===== src/rtl/rotshift_pkg.sv =====
// Shared types for the rotate/shift register: step modes and run-control states.
package rotshift_pkg;

    typedef enum logic [1:0] {
        ROT_R = 2'b00,
        ROT_L = 2'b01,
        SHF_R = 2'b10,
        SHF_L = 2'b11
    } mode_t;

    typedef enum logic {
        IDLE = 1'b0,
        RUN  = 1'b1
    } state_t;

    function automatic logic is_rotate(input mode_t m);
        return !m[1];
    endfunction

endpackage


===== src/rtl/rotshift_step.sv =====
// Combinational one-step next value of the register for a given mode and serial input.
module rotshift_step
    import rotshift_pkg::*;
#(
    parameter int WIDTH = 8
) (
    input  logic [WIDTH-1:0] q,
    input  mode_t            mode,
    input  logic             sin,
    output logic [WIDTH-1:0] next_q
);

    always_comb begin
        case (mode)
            ROT_R:   next_q = {q[0], q[WIDTH-1:1]};
            ROT_L:   next_q = {q[WIDTH-2:0], q[WIDTH-1]};
            SHF_R:   next_q = {sin, q[WIDTH-1:1]};
            default: next_q = {q[WIDTH-2:0], sin};
        endcase
    end

endmodule


===== src/rtl/param_rotate_shifter.sv =====
// Rotate/shift register with single steps and counted multi-step runs.
// Define ROTATE_POS_TRACK_EN to track the net rotation offset on pos and pulse wrap.
module param_rotate_shifter
    import rotshift_pkg::*;
#(
    parameter  int WIDTH = 8,
    localparam int AMT_W = $clog2(WIDTH) + 1
) (
    input  logic             clk,
    input  logic             rst_n,
    input  logic             load,
    input  logic [WIDTH-1:0] data,
    input  logic [1:0]       mode,
    input  logic             en,
    input  logic             sin,
    input  logic             start,
    input  logic [AMT_W-1:0] amt,
    output logic [WIDTH-1:0] q,
    output logic             sout,
    output logic             busy,
    output logic             done,
    output logic [AMT_W-1:0] pos,
    output logic             wrap
);

    state_t           state_reg, state_next;
    mode_t            run_mode_reg;
    logic [AMT_W-1:0] cnt_reg;
    logic [WIDTH-1:0] q_reg;
    logic             done_reg, done_next;
    logic             take_step, latch_run;
    logic [AMT_W-1:0] amt_sat;
    mode_t            step_mode;
    logic [WIDTH-1:0] step_q;

    assign busy      = (state_reg == RUN);
    assign step_mode = busy ? run_mode_reg : mode_t'(mode);
    assign amt_sat   = (amt > AMT_W'(WIDTH)) ? AMT_W'(WIDTH) : amt;
    assign q         = q_reg;
    assign done      = done_reg;
    // Right modes expose the LSB, left modes the MSB.
    assign sout      = step_mode[0] ? q_reg[WIDTH-1] : q_reg[0];

    rotshift_step #(.WIDTH(WIDTH)) u_step (
        .q      (q_reg),
        .mode   (step_mode),
        .sin    (sin),
        .next_q (step_q)
    );

    always_ff @(posedge clk or negedge rst_n) begin
        if (!rst_n) state_reg <= IDLE;
        else        state_reg <= state_next;
    end

    always_comb begin
        state_next = state_reg;
        done_next  = 1'b0;
        take_step  = 1'b0;
        latch_run  = 1'b0;
        if (load) begin
            state_next = IDLE;
        end else if (state_reg == RUN) begin
            take_step = 1'b1;
            if (cnt_reg == AMT_W'(1)) begin
                state_next = IDLE;
                done_next  = 1'b1;
            end
        end else if (start) begin
            // A zero-length run completes immediately without entering RUN.
            if (amt_sat == '0) begin
                done_next = 1'b1;
            end else begin
                state_next = RUN;
                latch_run  = 1'b1;
            end
        end else if (en) begin
            take_step = 1'b1;
        end
    end

    always_ff @(posedge clk or negedge rst_n) begin
        if (!rst_n) begin
            q_reg        <= '0;
            done_reg     <= 1'b0;
            cnt_reg      <= '0;
            run_mode_reg <= ROT_R;
        end else begin
            done_reg <= done_next;
            if (load)           q_reg <= data;
            else if (take_step) q_reg <= step_q;
            if (latch_run) begin
                cnt_reg      <= amt_sat;
                run_mode_reg <= mode_t'(mode);
            end else if (take_step && busy) begin
                cnt_reg <= cnt_reg - AMT_W'(1);
            end
        end
    end

`ifdef ROTATE_POS_TRACK_EN
    logic [AMT_W-1:0] pos_reg, pos_next;
    logic             wrap_reg;

    always_comb begin
        pos_next = pos_reg;
        if (load) begin
            pos_next = '0;
        end else if (take_step) begin
            case (step_mode)
                ROT_R:   pos_next = (pos_reg == AMT_W'(WIDTH - 1)) ? '0 : pos_reg + AMT_W'(1);
                ROT_L:   pos_next = (pos_reg == '0) ? AMT_W'(WIDTH - 1) : pos_reg - AMT_W'(1);
                default: pos_next = '0;
            endcase
        end
    end

    always_ff @(posedge clk or negedge rst_n) begin
        if (!rst_n) begin
            pos_reg  <= '0;
            wrap_reg <= 1'b0;
        end else begin
            pos_reg  <= pos_next;
            wrap_reg <= !load && take_step && is_rotate(step_mode)
                        && (pos_reg != '0) && (pos_next == '0);
        end
    end

    assign pos  = pos_reg;
    assign wrap = wrap_reg;
`else
    assign pos  = '0;
    assign wrap = 1'b0;
`endif

endmodule


===== config.mk =====
export PLATFORM = asap7
export DESIGN_NAME = param_rotate_shifter
export DESIGN_NICKNAME = d
export VERILOG_FILES = /design/src/rtl/rotshift_pkg.sv /design/src/rtl/rotshift_step.sv /design/src/rtl/param_rotate_shifter.sv
export SDC_FILE = /design/constraint.sdc
export NUM_CORES = 1
export LEC_CHECK = 0
export BUFFER_PORTS_ARGS = -buffer_cell BUFx2_ASAP7_75t_R
export CORE_UTILIZATION = 48
export CORNER = BC
export DETAILED_ROUTE_END_ITERATION = 12
export GPL_TIMING_DRIVEN = 0
export PLACE_DENSITY = 0.87
export SYNTH_ARGS = -nofsm -noshare
export SYNTH_HDL_FRONTEND = slang
export SYNTH_SLANG_ARGS = --single-unit

===== constraint.sdc =====
# times in ps, capacitances in fF
create_clock -name clk -period 150 [get_ports clk]
set_clock_uncertainty 10 [all_clocks]
set_input_delay 15 -clock clk [delete_from_list [all_inputs] [get_ports clk]]
set_output_delay 15 -clock clk [all_outputs]
set_load 1 [all_outputs]

# Word-level counts from Yosys, hierarchy flattened
# Index checks and enable logic that the tools add are counted.
# Widths: inputs -> output; s select.
op_classes:
  eq_ne: 3
  shift: 0
  div_mod_pow: 0
  n_bitwise: 0
  mul: 0
  n_mux: 24
  order_cmp: 1
  n_reduce_logical: 5
  add_sub_neg: 1
op_table:
  columns: ["operator", "n"]
  rows:
  - ["$pmux 8 s3", 1]
  - ["$mux 1", 17]
  - ["$mux 8", 2]
  - ["$mux 4", 3]
  - ["$eq 4x1->1 const B", 1]
  - ["$gt 4x4->1 const B", 1]
  - ["$logic_not 4->1", 1]
  - ["$reduce_bool 2->1", 2]
  - ["$sub 4x1->4 const B", 1]
  - ["$eq 2x1->1 const B", 1]
  - ["$eq 2x2->1 const B", 1]
  - ["$logic_not 2->1", 1]
  - ["$mux 2", 1]
  - ["$logic_and 1x1->1", 1]
totals:
  elab_cells: 39
  n_memories: 0
  ram_bits: 0
  latch_bits: 0
  mem_bits_ro: 0
  input_bits: 20
  register_bits: 16
  output_inout_bits: 16

# Logic depth before layout (Yosys ltp)
# Gate-level depths: netlist of the first run.
logic_depth:
  word_depth: 8
  ltp_mapped: 6
  depth_no_buf: 4

# Modules after synthesis
# Synthesis of the first run repeated with hierarchy kept, for this count alone.
hier_totals:
  cells_unflattened: 132
  area_unflattened_um2: 16.461
modules_own_cells:
  columns: ["mod", "instances", "cells_per_inst", "seq_area_each_um2", "area_per_inst_um2"]
  rows:
  - ["param_rotate_shifter", 1, 109, 6.065, 14.420]
  - ["rotshift_step", 1, 23, 0.000, 2.041]

# Worst setup path before layout of the first run
# OpenSTA, ideal clock, no wires.
synth_timing:
  path_kind: "reg2reg"
  startpoint: "register state_reg, in the netlist busy"
  endpoint: "register q_reg[7], in the netlist q[7]"
  n_path_buf: 3
  period_less_slack_ps: 173.2
  arrival_time_ps: 148.0
  setup_ps: 15.2
  t_required_ps: 124.8
  path_stages_with_launch: 7
  path_slack_ps: -23.2
  cell_sequence: "DFFASRHQNx1 -> BUFx6f -> OA211x2 -> BUFx6f -> BUFx12f -> AO22x2 -> AOI21x1"
synth_between:
  elab_chain_cells: 5
  word_cells_on_any_way: 10
  cone_classes: "eq/ne (2); mux (6); reduce/logical (2)"
synth_rtl:
  columns: ["element", "line", "text"]
  rows:
  - ["from (decl)", "param_rotate_shifter.sv:26", "state_t state_reg, state_next;"]
  - ["from (signal assigned)", "param_rotate_shifter.sv:53", "else state_reg <= state_next;"]
  - ["$mux 2", "param_rotate_shifter.sv:37", "assign step_mode = busy ? run_mode_reg : mode_t'(mode);"]
  - ["$eq 2x2->1 (tied with other cells)", "rotshift_step.sv:14", "case (mode)"]
  - ["$pmux 8 s3", "rotshift_step.sv:14", null]
  - ["$mux 8", "param_rotate_shifter.sv:91", "else if (take_step) q_reg <= step_q;"]
  - ["$mux 8", "param_rotate_shifter.sv:90", "if (load) q_reg <= data;"]
  - ["to (signal assigned)", "param_rotate_shifter.sv:90", null]
  - ["to (signal assigned)", "param_rotate_shifter.sv:91", null]
  - ["to (decl)", "param_rotate_shifter.sv:29", "logic [WIDTH-1:0] q_reg;"]
# Parallel ways exist; a longest one is shown, timed or not. The select of a mux whose other input is x is not followed.
# A chain may end at the register's enable or synchronous reset.

# Worst setup path after layout of the first run
layout_timing:
  startpoint: "register state_reg, in the netlist busy"
  endpoint: "output sout"
layout_between:
  elab_chain_cells: 2
layout_rtl:
  columns: ["element", "line", "text"]
  rows:
  - ["$mux 2", "param_rotate_shifter.sv:37", null]
  - ["$mux 1", "param_rotate_shifter.sv:42", "assign sout = step_mode[0] ? q_reg[WIDTH-1] : q_reg[0];"]
  - ["to (decl)", "param_rotate_shifter.sv:19", "output logic sout,"]
# No other way between the ends.

==> results of run 1 <==
==> per-layer routing <==
layer / part of all wire [%] / routed length (um)
M2: 30 / 117
M3: 53 / 203
M4: 11 / 42
M5: 5.7 / 22
M6: 0 / 0
M7: 0 / 0
==> worst max-delay path, delay by kind of cell, from the launching register on <==
kind / cells / cell delay [ps]
buf+inv: 2 / 30
flops: 1 / 47
simple gates: 1 / 13
compound gates: 2 / 31
==> per-stage QoR <==
stage,std cells,setup WS [ps]
2_1_floorplan,150,-21.0
3_3_place_gp,222,-27.0
3_5_place_dp,222,-28.3
4_1_cts,253,-26.8
5_1_grt,256,-30.9
6_report,256,-27.7
==> final timing paths <==
path,slack (ps),cells past startpoint,from,endpoint
max,-28,5,busy$_DFF_PN0_,sout
min,1,3,mode[0],run_mode_reg[0]$_DFFE_PN0P_
max reg2reg,-26,7,busy$_DFF_PN0_,q[2]$_DFFE_PN0P_
min reg2reg,39,2,q[6]$_DFFE_PN0P_,q[6]$_DFFE_PN0P_
max in group asynchronous,106,4,rst_n,q[4]$_DFFE_PN0P_
min in group asynchronous,10,4,rst_n,q[2]$_DFFE_PN0P_
==> layout make-up <==
type / instances / share of cell area (%)
sequential: 16 / 25.0
tie: 21 / 3.78
multi-input combinational: 80 / 36.5
timing repair buffer: 63 / 20.5
inverter: 21 / 3.90
tap: 42 / 5.04
clock buffer: 3 / 0.900
buffer: 10 / 4.44
==> timing repair <==
action | CTS | global route
hold buffers | 20 | 0
resized for setup | 6 | 2
setup buffers | 10 | 4
pin swaps | 5 | 5
endpoints found under the hold margin | 29 | 0
endpoints found under the setup margin | 15 | 17
==> cells in the final DEF (no fill, tap or decap), drive strengths merged, types with 2 or more instances in the layout <==
cell        n
AND2        3
AND3        2
AND4        2
AND5        2
AO21       18
AO22        2
AOI21       2
AOI211      2
BUF        76
DFFASRHQN  16
INV        21
NAND2       8
NOR2        9
OA21        8
OA211       7
OA22        2
OAI22       2
OR3         4
TIEHI      16
TIELO       5
==> cell families (layout without fill, tap and decap cells) <==
| group | count (synthesis) | count (layout) | share of synthesized area [%] |
|---|---|---|---|
| xor+xnor | 1 | 1 | 0.952 |
| other cells | 2 | 21 | 0.519 |
| simple gates | 32 | 32 | 17.9 |
| compound gates | 47 | 47 | 31.3 |
| flops | 16 | 16 | 36.0 |
| buf+inv | 33 | 97 | 13.3 |
==> where the power goes <==
part           total [mW]  internal, mW  leakage [nW]  switching (mW)
clock              0.0751        0.0273         0.130          0.0478
combinational       0.396         0.221          10.6           0.175
sequential          0.260         0.211          1.86          0.0487
==> results.md, run 1 <==
* CP Cell Sequence: BUFx6f, NAND2x2, AO21x1, OA21x2, BUFx3
* Drt pass-1 iters at 2
* Most frequent cell after synthesis: INVx1
* Core area at roughly 33 um2
* WL/cell at 1.51 um
* Failing checks: setup timing
* Die Span X at around 8 um
* Synth Cell Area at between 15 and 20 um2
* Routed via count at ~1500
* Total CTS buffers at 3
* Finish-stage setup viols at 18
* # port buffers at 30
* Clock sinks at 16
* Slowest cell on the critical path: DFFASRHQNx1
* Synth cell count leaders: 19 x INVx1, 18 x AO21x1, 16 x DFFASRHQNx1
* Status: finished with violations
* Register Area at 6.07 um2
* Final Max Slew Viols at 0
* Primary FF master, synth: DFFASRHQNx1
* Slew margin rel. at between 80% and 90%
* Initial DRC Count at 18
* Maximum clock frequency at roughly 5600 MHz
* Synth warn at 1
* Max reg flops at 8
* Largest net degree at the start of global routing at 17
* Vias in the first global route at 1495
* Max cap viols at 0
* M2 usage at around 14%
* Worst Setup Path Type: register to primary output
* Layout area overhead at 44.1%
* Maximum clock path buffer count at 2
* Fin crit share at 118%
* Seq/Total Area, Yosys at 36.0%
* Worst endpoint required time at between 100 and 150 ps
* Overall power at about 0.73 mW
* Vias per inst at ~5.7
* M4 usage at 2.89%
* GR peak layer: M3
* Multi-input gate area at 8.86 um2
* Design Area, Final at roughly 24 um2
* Leak pwr at around 13 nW
* Endpoints failing hold at 0
* Standard-cell rows at 21
* Die ar. at around 63 um2
* Hold WS at approximately 1.3 ps
* RePlAce Congestion at slightly above 0.5
* Crit-path max cell delay at around 47 ps
* Post-synth ARST share at 100%
* Top cells by area, synth: DFFASRHQNx1 36%, AO21x1 9.3%, INVx1 4.9%
* Dpl cell area at 21.2 um2
* CTS root buf: BUFx2
* Crit end category: primary output
* Final setup margin at -27.7 ps
* Hold Crit Class: primary input to register
* Post-Syn Instances at about 130
* Nets at between 200 and 250
* CP arrival at 153 ps
* Worst slew pin tran at between 50 and 60 ps
* Worst-Skew Late Latency at about 31 ps
* CTS tree: built
* Grt total ovfl at 0
* Unrepaired setup endpoints after global routing: true
* Filler instances at 149
* Setup_tns at -287 ps
* Die height at around 7.9 um
* Crit path max fanout at 5
* H-Tree Depth at 1
* Clk pin slew, worst setup/hold paths at just under 20 ps
* Power Dens Cells at around 30000 nW/um2
* # DRC at 0
* I/O pins at 36
* Layout Utilization at 72.8%
* Aggregate global-route resource usage at 7.73%
* Post-layout min period at around 180 ps
* Seq cells post-synth at 16
* Share of the synthesized area in the top cell type at a little over a third
* Global-route wire length before repair at 611 um
* Antenna viol nets, final at 0
* Share of layout cells above drive strength 1 at just over 50%
* GR Util M3 at around 18%
* Post-DP HPWL at 276 um
* Initial Utilization at ~51%
* Antenna cell count at 0
* Avg Synthesized Cell Area at roughly 0.13 um2
* Cell variety after synth at 33
* Post-Route WL at between 300 and 400 um
* Maximum vdd drop at 17100 uV
* Leading area contributor after synthesis: DFFASRHQNx1
* Startpoint Class: register
No activity file was read; power rests on OpenSTA's default activity.
==> run 2: changes to the inputs <==
PLACE_DENSITY = 0.74   (was 0.87)
==> run 2 against run 1 <==
Effect of this change: largest power group unchanged; final area is 0.30% higher; combinational power is essentially flat; sequential share of layout area is 0.075 points lower; total power grew 4.5%; clock power rose by 48%; core utilization grew 0.22 points; register-to-register slack got worse by 4 ps; the flow still finishes with violations (setup timing); setup slack worse by 4.3 ps.
==> results.md, run 2 (synthesized netlist as in run 1, its figures left out) <==
* # port buffers at 30 (unchanged)
* Unrepaired setup endpoints after global routing: true
* Antenna viol nets, final at 0 (unchanged)
* Failing checks: setup timing
* Worst slew pin tran at 53.4 ps (+0.994 ps)
* Filler instances at 183 (+23%)
* Maximum clock path buffer count at 2 (unchanged)
* Routed wl M3 at 194 um (-4.4%)
* Core area at 33.4 um2 (unchanged)
* Standard-cell rows at 21 (unchanged)
* Post-layout min period at 182 ps (+4.27 ps)
* Clock sinks at 16 (unchanged)
* Critical path origin: busy$_DFF_PN0_
* Clk pin slew, worst setup/hold paths at 22 ps (+3 ps)
* Vias per inst at 6.02 (+5.5%)
* Nets at 237 (+0.42%)
* Slew margin rel. at 83.3% (-0.31 points)
* Final setup margin at -31.9 ps (-4.27 ps)
* Hold WS at 2.55 ps (+1.26 ps)
* Reg2reg start: busy$_DFF_PN0_
* Hold Crit Class: primary input to register
* Max reg flops at 8 (unchanged)
* Most common cell after layout, fill and taps aside: BUFx2
* Power Dens Cells at 31300 nW/um2 (+4.2%)
* Worst endpoint required time at 125 ps (about the same)
* Multi-input gate area at 8.68 um2 (-2.1%)
* CTS tree: built
* Crit end category: primary output
* Worst hold path startpoint: amt[3]
* Largest net degree at the start of global routing at 17 (unchanged)
* Crit path max fanout at 4 (-1)
* Overall power at 0.763 mW (+4.5%)
* Worst-Skew Late Latency at 33 ps (about the same)
* Initial DRC Count at 0 (-18)
* Post-DP HPWL at 266 um (-3.4%)
* Final Max Slew Viols at 0 (unchanged)
* Aggregate global-route resource usage at 7.78% (+0.049 points)
* H-Tree Depth at 1 (unchanged)
* M4 WL post-DR at 43 um (+2.4%)
* I/O pins at 36 (unchanged)
* Layout Utilization at 73.0% (+0.22 points)
* CTS root buf: BUFx2
* Finish-stage setup viols at 18 (unchanged)
* Antenna cell count at 0 (unchanged)
* Layout area overhead at 44.6%
* Share of layout cells above drive strength 1 at 50.5% (about the same)
* Status: finished with violations
* Drt pass-1 iters at 1 (-1)
* WL M2 at 126 um (+7.7%)
* Total CTS buffers at 3 (unchanged)
* Worst Setup Path Type: register to primary output
* Leak pwr at 12.8 nW (+1.9%)
* Maximum vdd drop at 15400 uV (-9.8%)
* Vias in the first global route at 1432 (-4.2%)
* WL/cell at 1.50 um (-0.78%)
* Register Area at 6.07 um2 (unchanged)
* Global-route wire length before repair at 603 um (-1.3%)
* Fin crit share at 121% (+2.8 points)
* RePlAce Congestion at 0.502 (-0.91%)
* Uppermost layer routed: M5
* CP arrival at 157 ps (+4 ps)
* Routed via count at 1554 (+6.3%)
* Endpoints failing hold at 0 (unchanged)
* Most frequent cells in the layout: 60 x BUFx2, 19 x INVx1, 18 x AO21x1
* Startpoint Class: register
* Die ar. at 62.8 um2 (unchanged)
* Die height at 7.93 um (unchanged)
* Grt total ovfl at 0 (unchanged)
* Post-Route WL at 386 um (unchanged)
* Dpl ws at -27.9 ps (+0.325 ps)
* # DRC at 0 (unchanged)
* Die Span X at 7.93 um (unchanged)
* Initial Utilization at 50.5% (unchanged)
* Maximum clock frequency at 5500 MHz (-2.3%)
* Max cap viols at 0 (unchanged)
-- run 2: cell types whose count changed in the layout (fill, tap and decap cells not counted), sizes merged --
cell | previous run | this run
BUF | 76 | 78
-- run 2: metal layers --
layer / vias to the layer above / track usage (%)
M1: 592 / -
M2: 827 / 15.8
M3: 109 / 16.6
M4: 26 / 2.20
M5: 0 / 3.36
M6: 0 / 0
M7: - / 0
-- run 2: per-stage QoR --
step                      setup TNS (ps)  std cells  instance area [um2]
after floorplan                     -154        150                 17.7
after global placement              -227        222                 21.2
after detailed placement            -235        222                 21.2
after CTS                           -350        255                 24.0
after global routing                -474        258                 24.4
final                               -422        258                 24.4
-- run 2: critical path: stages (launching register included) --
cell and delay [ps]:
DFFASRHQNx1 50, BUFx6f 19, NAND2x2 12, AO21x1 14
OA21x2 16, BUFx3 12
-- run 2: what timing repair did --
action / 4_1_cts / 5_1_grt
endpoints found under the hold margin: 29 / 0
setup endpoints to repair: 15 / 18
pin swaps: 5 / 14
setup buffers: 8 / 3
hold buffers: 22 / 0
resized for setup: 6 / 3
gates cloned: 1 / 0
-- run 2: report_power, final --
part	switching, mW	internal [mW]
Sequential	0.0488	0.211
Clock	0.0537	0.0570
Combinational	0.171	0.222
Total	0.274	0.489
-- run 2: final cells by class --
type,instances,share of cell area [%]
multi-input cells,80,35.6
flip-flops and latches,16,24.9
repair buffers,64,20.8
well taps,42,5.03
plain buffers,10,4.43
inverters,21,3.89
tie cells,21,3.77
clock buffers,4,1.62
-- run 2: worst paths after layout --
| check | depth (start not counted) | endpoint | slack (ps) |
|---|---|---|---|
| worst max-delay path | 5 | sout | -32 |
| worst min-delay path | 4 | cnt_reg[2]$_DFFE_PN0P_ | 3 |
| worst max register to register | 7 | q[1]$_DFFE_PN0P_ | -30 |
| worst min register to register | 2 | q[2]$_DFFE_PN0P_ | 39 |
| max in group asynchronous | 4 | cnt_reg[3]$_DFFE_PN0P_ | 107 |
| min in group asynchronous | 4 | q[5]$_DFFE_PN0P_ | 9 |
==> run 3: changes to the inputs <==
GPL_TIMING_DRIVEN = default   (was 0)
==> run 3 against run 2 <==
Effect of this change: the run still ends with setup timing unresolved; first-iteration DRC count grew 13; critical path depth is the same; register-to-register slack lost 2 ps; sequential cell count is the same; count of clock-buffer cells in the layout shrank 1; final cell count is the same; sequential power grew 2%; via count shrank 3.4%; non-clock buffer count grew 1; sequential share of layout area shrank 0.44 points; global-route usage is essentially flat.
==> results.md, run 3 (synthesized netlist as in run 1, its figures left out) <==
* Hold Crit Class: primary input to register
* Seq pwr share at 34.7% (+0.7 points)
* Finish-stage setup viols at 18 (unchanged)
* Final Max Slew Viols at 0 (unchanged)
* # DRC at 0 (unchanged)
* Endpoints failing hold at 0 (unchanged)
* Die height at 7.93 um (unchanged)
* Worst Setup Path Type: register to primary output
* Total CTS buffers at 3 (unchanged)
* CP arrival at 159 ps (+2 ps)
* Layout area overhead at 47.1%
* CTS tree: built
* Vias per inst at 5.82 (-3.4%)
* Vias in the first global route at 1469 (+2.6%)
* Sw Share at 36.9% (+1.0 points)
* Initial Utilization at 50.5% (unchanged)
* Maximum clock path buffer count at 2 (unchanged)
* Antenna cell count at 0 (unchanged)
* M4 WL post-DR at 31 um (-28%)
* Clk pin slew, worst setup/hold paths at 20 ps (-2 ps)
* Crit path max fanout at 5 (+1)
* Worst endpoint required time at 125 ps (about the same)
* Worst-Skew Late Latency at 32 ps (about the same)
* # port buffers at 30 (unchanged)
* Max cap viols at 0 (unchanged)
* Standard-cell rows at 21 (unchanged)
* Unrepaired setup endpoints after global routing: true
* CTS root buf: BUFx2
* Hold WS at 2.14 ps (-0.413 ps)
* Max reg flops at 8 (unchanged)
* Post-Route WL at 397 um (+2.8%)
* Post-DP HPWL at 283 um (+6.5%)
* Maximum vdd drop at 18700 uV (+21%)
* Largest net degree at the start of global routing at 17 (unchanged)
* Global-route wire length before repair at 616 um (+2.2%)
* Initial DRC Count at 13 (+13)
* Crit end category: primary output
* Routed via count at 1501 (-3.4%)
* Nets at 238 (+0.42%)
* Maximum clock frequency at 5430 MHz (-1.2%)
* Most frequent cells in the layout: 49 x BUFx2, 21 x BUFx3, 19 x INVx1
* RePlAce Congestion at 0.487 (-3.0%)
* Most common cell after layout, fill and taps aside: BUFx2
* Overall power at 0.760 mW (-0.45%)
* Pint at 0.480 mW (-2.0%)
* Setup_tns at -345 ps (+76.9 ps)
* Die Span X at 7.93 um (unchanged)
* Non-filler cells, final at 258 (unchanged)
* Post-layout min period at 184 ps (+2.28 ps)
* Antenna viol nets, final at 0 (unchanged)
* Power Dens Cells at 30600 nW/um2 (-2.2%)
* Leak pwr at 13.2 nW (+3.0%)
* Comb pwr share at 55.3% (+3.8 points)
* Clock sinks at 16 (unchanged)
* Aggregate global-route resource usage at 7.80% (+0.024 points)
* WL/cell at 1.54 um (+2.8%)
* Final setup margin at -34.2 ps (-2.28 ps)
* Grt total ovfl at 0 (unchanged)
* Clock Power Share at 10.0% (-4.5 points)
* Status: finished with violations
* Drt pass-1 iters at 4 (+3)
* Share of layout cells above drive strength 1 at 52.3% (+1.9 points)
* Sw power at 0.280 mW (+2.3%)
* Routed wl M3 at 210 um (+8.2%)
* Placed cell count at 227 (+2.3%)
* Startpoint Class: register
* WL M2 at 133 um (+5.6%)
* I/O pins at 36 (unchanged)
* Failing checks: setup timing
* Core area at 33.4 um2 (unchanged)
* Fin crit share at 123% (+1.5 points)
* Die ar. at 62.8 um2 (unchanged)
* Worst slew pin tran at 55.2 ps (+1.87 ps)
* H-Tree Depth at 1 (unchanged)
* Slew margin rel. at 82.7% (-0.59 points)
## run 3: cell count changes in the layout (fill, tap and decap cells not counted), moves of 2 or more
cell / previous run / this run
BUFx2: 60 / 49
BUFx3: 10 / 21
NOR2x2: 2 / 4
BUFx6f: 5 / 7
NOR2x1: 7 / 5
## run 3: per-stage QoR
| step | utilization [%] | setup slack [ps] | cell area (um2) |
|---|---|---|---|
| 2_1_floorplan | - | -21.0 | 17.7 |
| 3_3_place_gp | 64.7 | -16.1 | 21.6 |
| 3_5_place_dp | 64.7 | -17.8 | 21.6 |
| 4_1_cts | 72.6 | -33.0 | 24.2 |
| 5_1_grt | 74.3 | -37.0 | 24.8 |
| 6_report | 74.3 | -34.2 | 24.8 |
## run 3: power by group through the flow
stage,Sequential [mW],Combinational [mW],Clock (mW)
global route,0.266,0.436,0.0808
finish,0.263,0.420,0.0761
floorplan,0.255,0.276,0
detailed placement,0.261,0.358,0
global placement,0.260,0.353,0
CTS,0.260,0.405,0.0771
## run 3: area by class of cell
| type | instances | area, um2 |
|---|---|---|
| fillers | 172 | 8.57 |
| repair buffers | 75 | 6.33 |
| well taps | 42 | 1.22 |
| clock buffers | 3 | 0.219 |
| multi-input cells | 80 | 9.08 |
| tie cells | 21 | 0.919 |
| inverters | 21 | 0.962 |
| flip-flops and latches | 16 | 6.07 |
## run 3: critical path, stage by stage (launching register included)
cell         delay [ps]
DFFASRHQNx1          50
BUFx3                20
NAND2x2              13
AO21x1               16
OA21x2               16
BUFx3                12
## run 3: what timing repair did
item                       4_1_cts  5_1_grt
hold buffers                    17        1
hold endpoints to repair        27        1
pin swaps                       18        4
resized for setup               14        5
setup endpoints to repair       18       18
cloned                           0        1
setup buffers                    6        4
## run 3: path summary, 6_finish.rpt
path                                                    end  slack [ps]  cells past startpoint             start
worst max-delay path                                   sout         -34                      5    busy$_DFF_PN0_
worst min-delay path                 cnt_reg[2]$_DFFE_PN0P_           2                      4            amt[3]
worst max register to register             q[2]$_DFFE_PN0P_         -32                      7    busy$_DFF_PN0_
worst min register to register             q[4]$_DFFE_PN0P_          38                      2  q[4]$_DFFE_PN0P_
max in group asynchronous       run_mode_reg[1]$_DFFE_PN0P_         106                      4             rst_n
min in group asynchronous                  q[2]$_DFFE_PN0P_          10                      4             rst_n
## run 3: per-layer routing
| metal | global-route usage [%] | up-vias | part of all wire (%) |
|---|---|---|---|
| M7 | 0 | - | 0 |
| M6 | 0 | 0 | 0 |
| M5 | 2.86 | 0 | 5.5 |
| M4 | 2.62 | 26 | 7.8 |
| M3 | 16.8 | 78 | 53 |
| M2 | 15.7 | 805 | 34 |
| M1 | - | 592 | - |
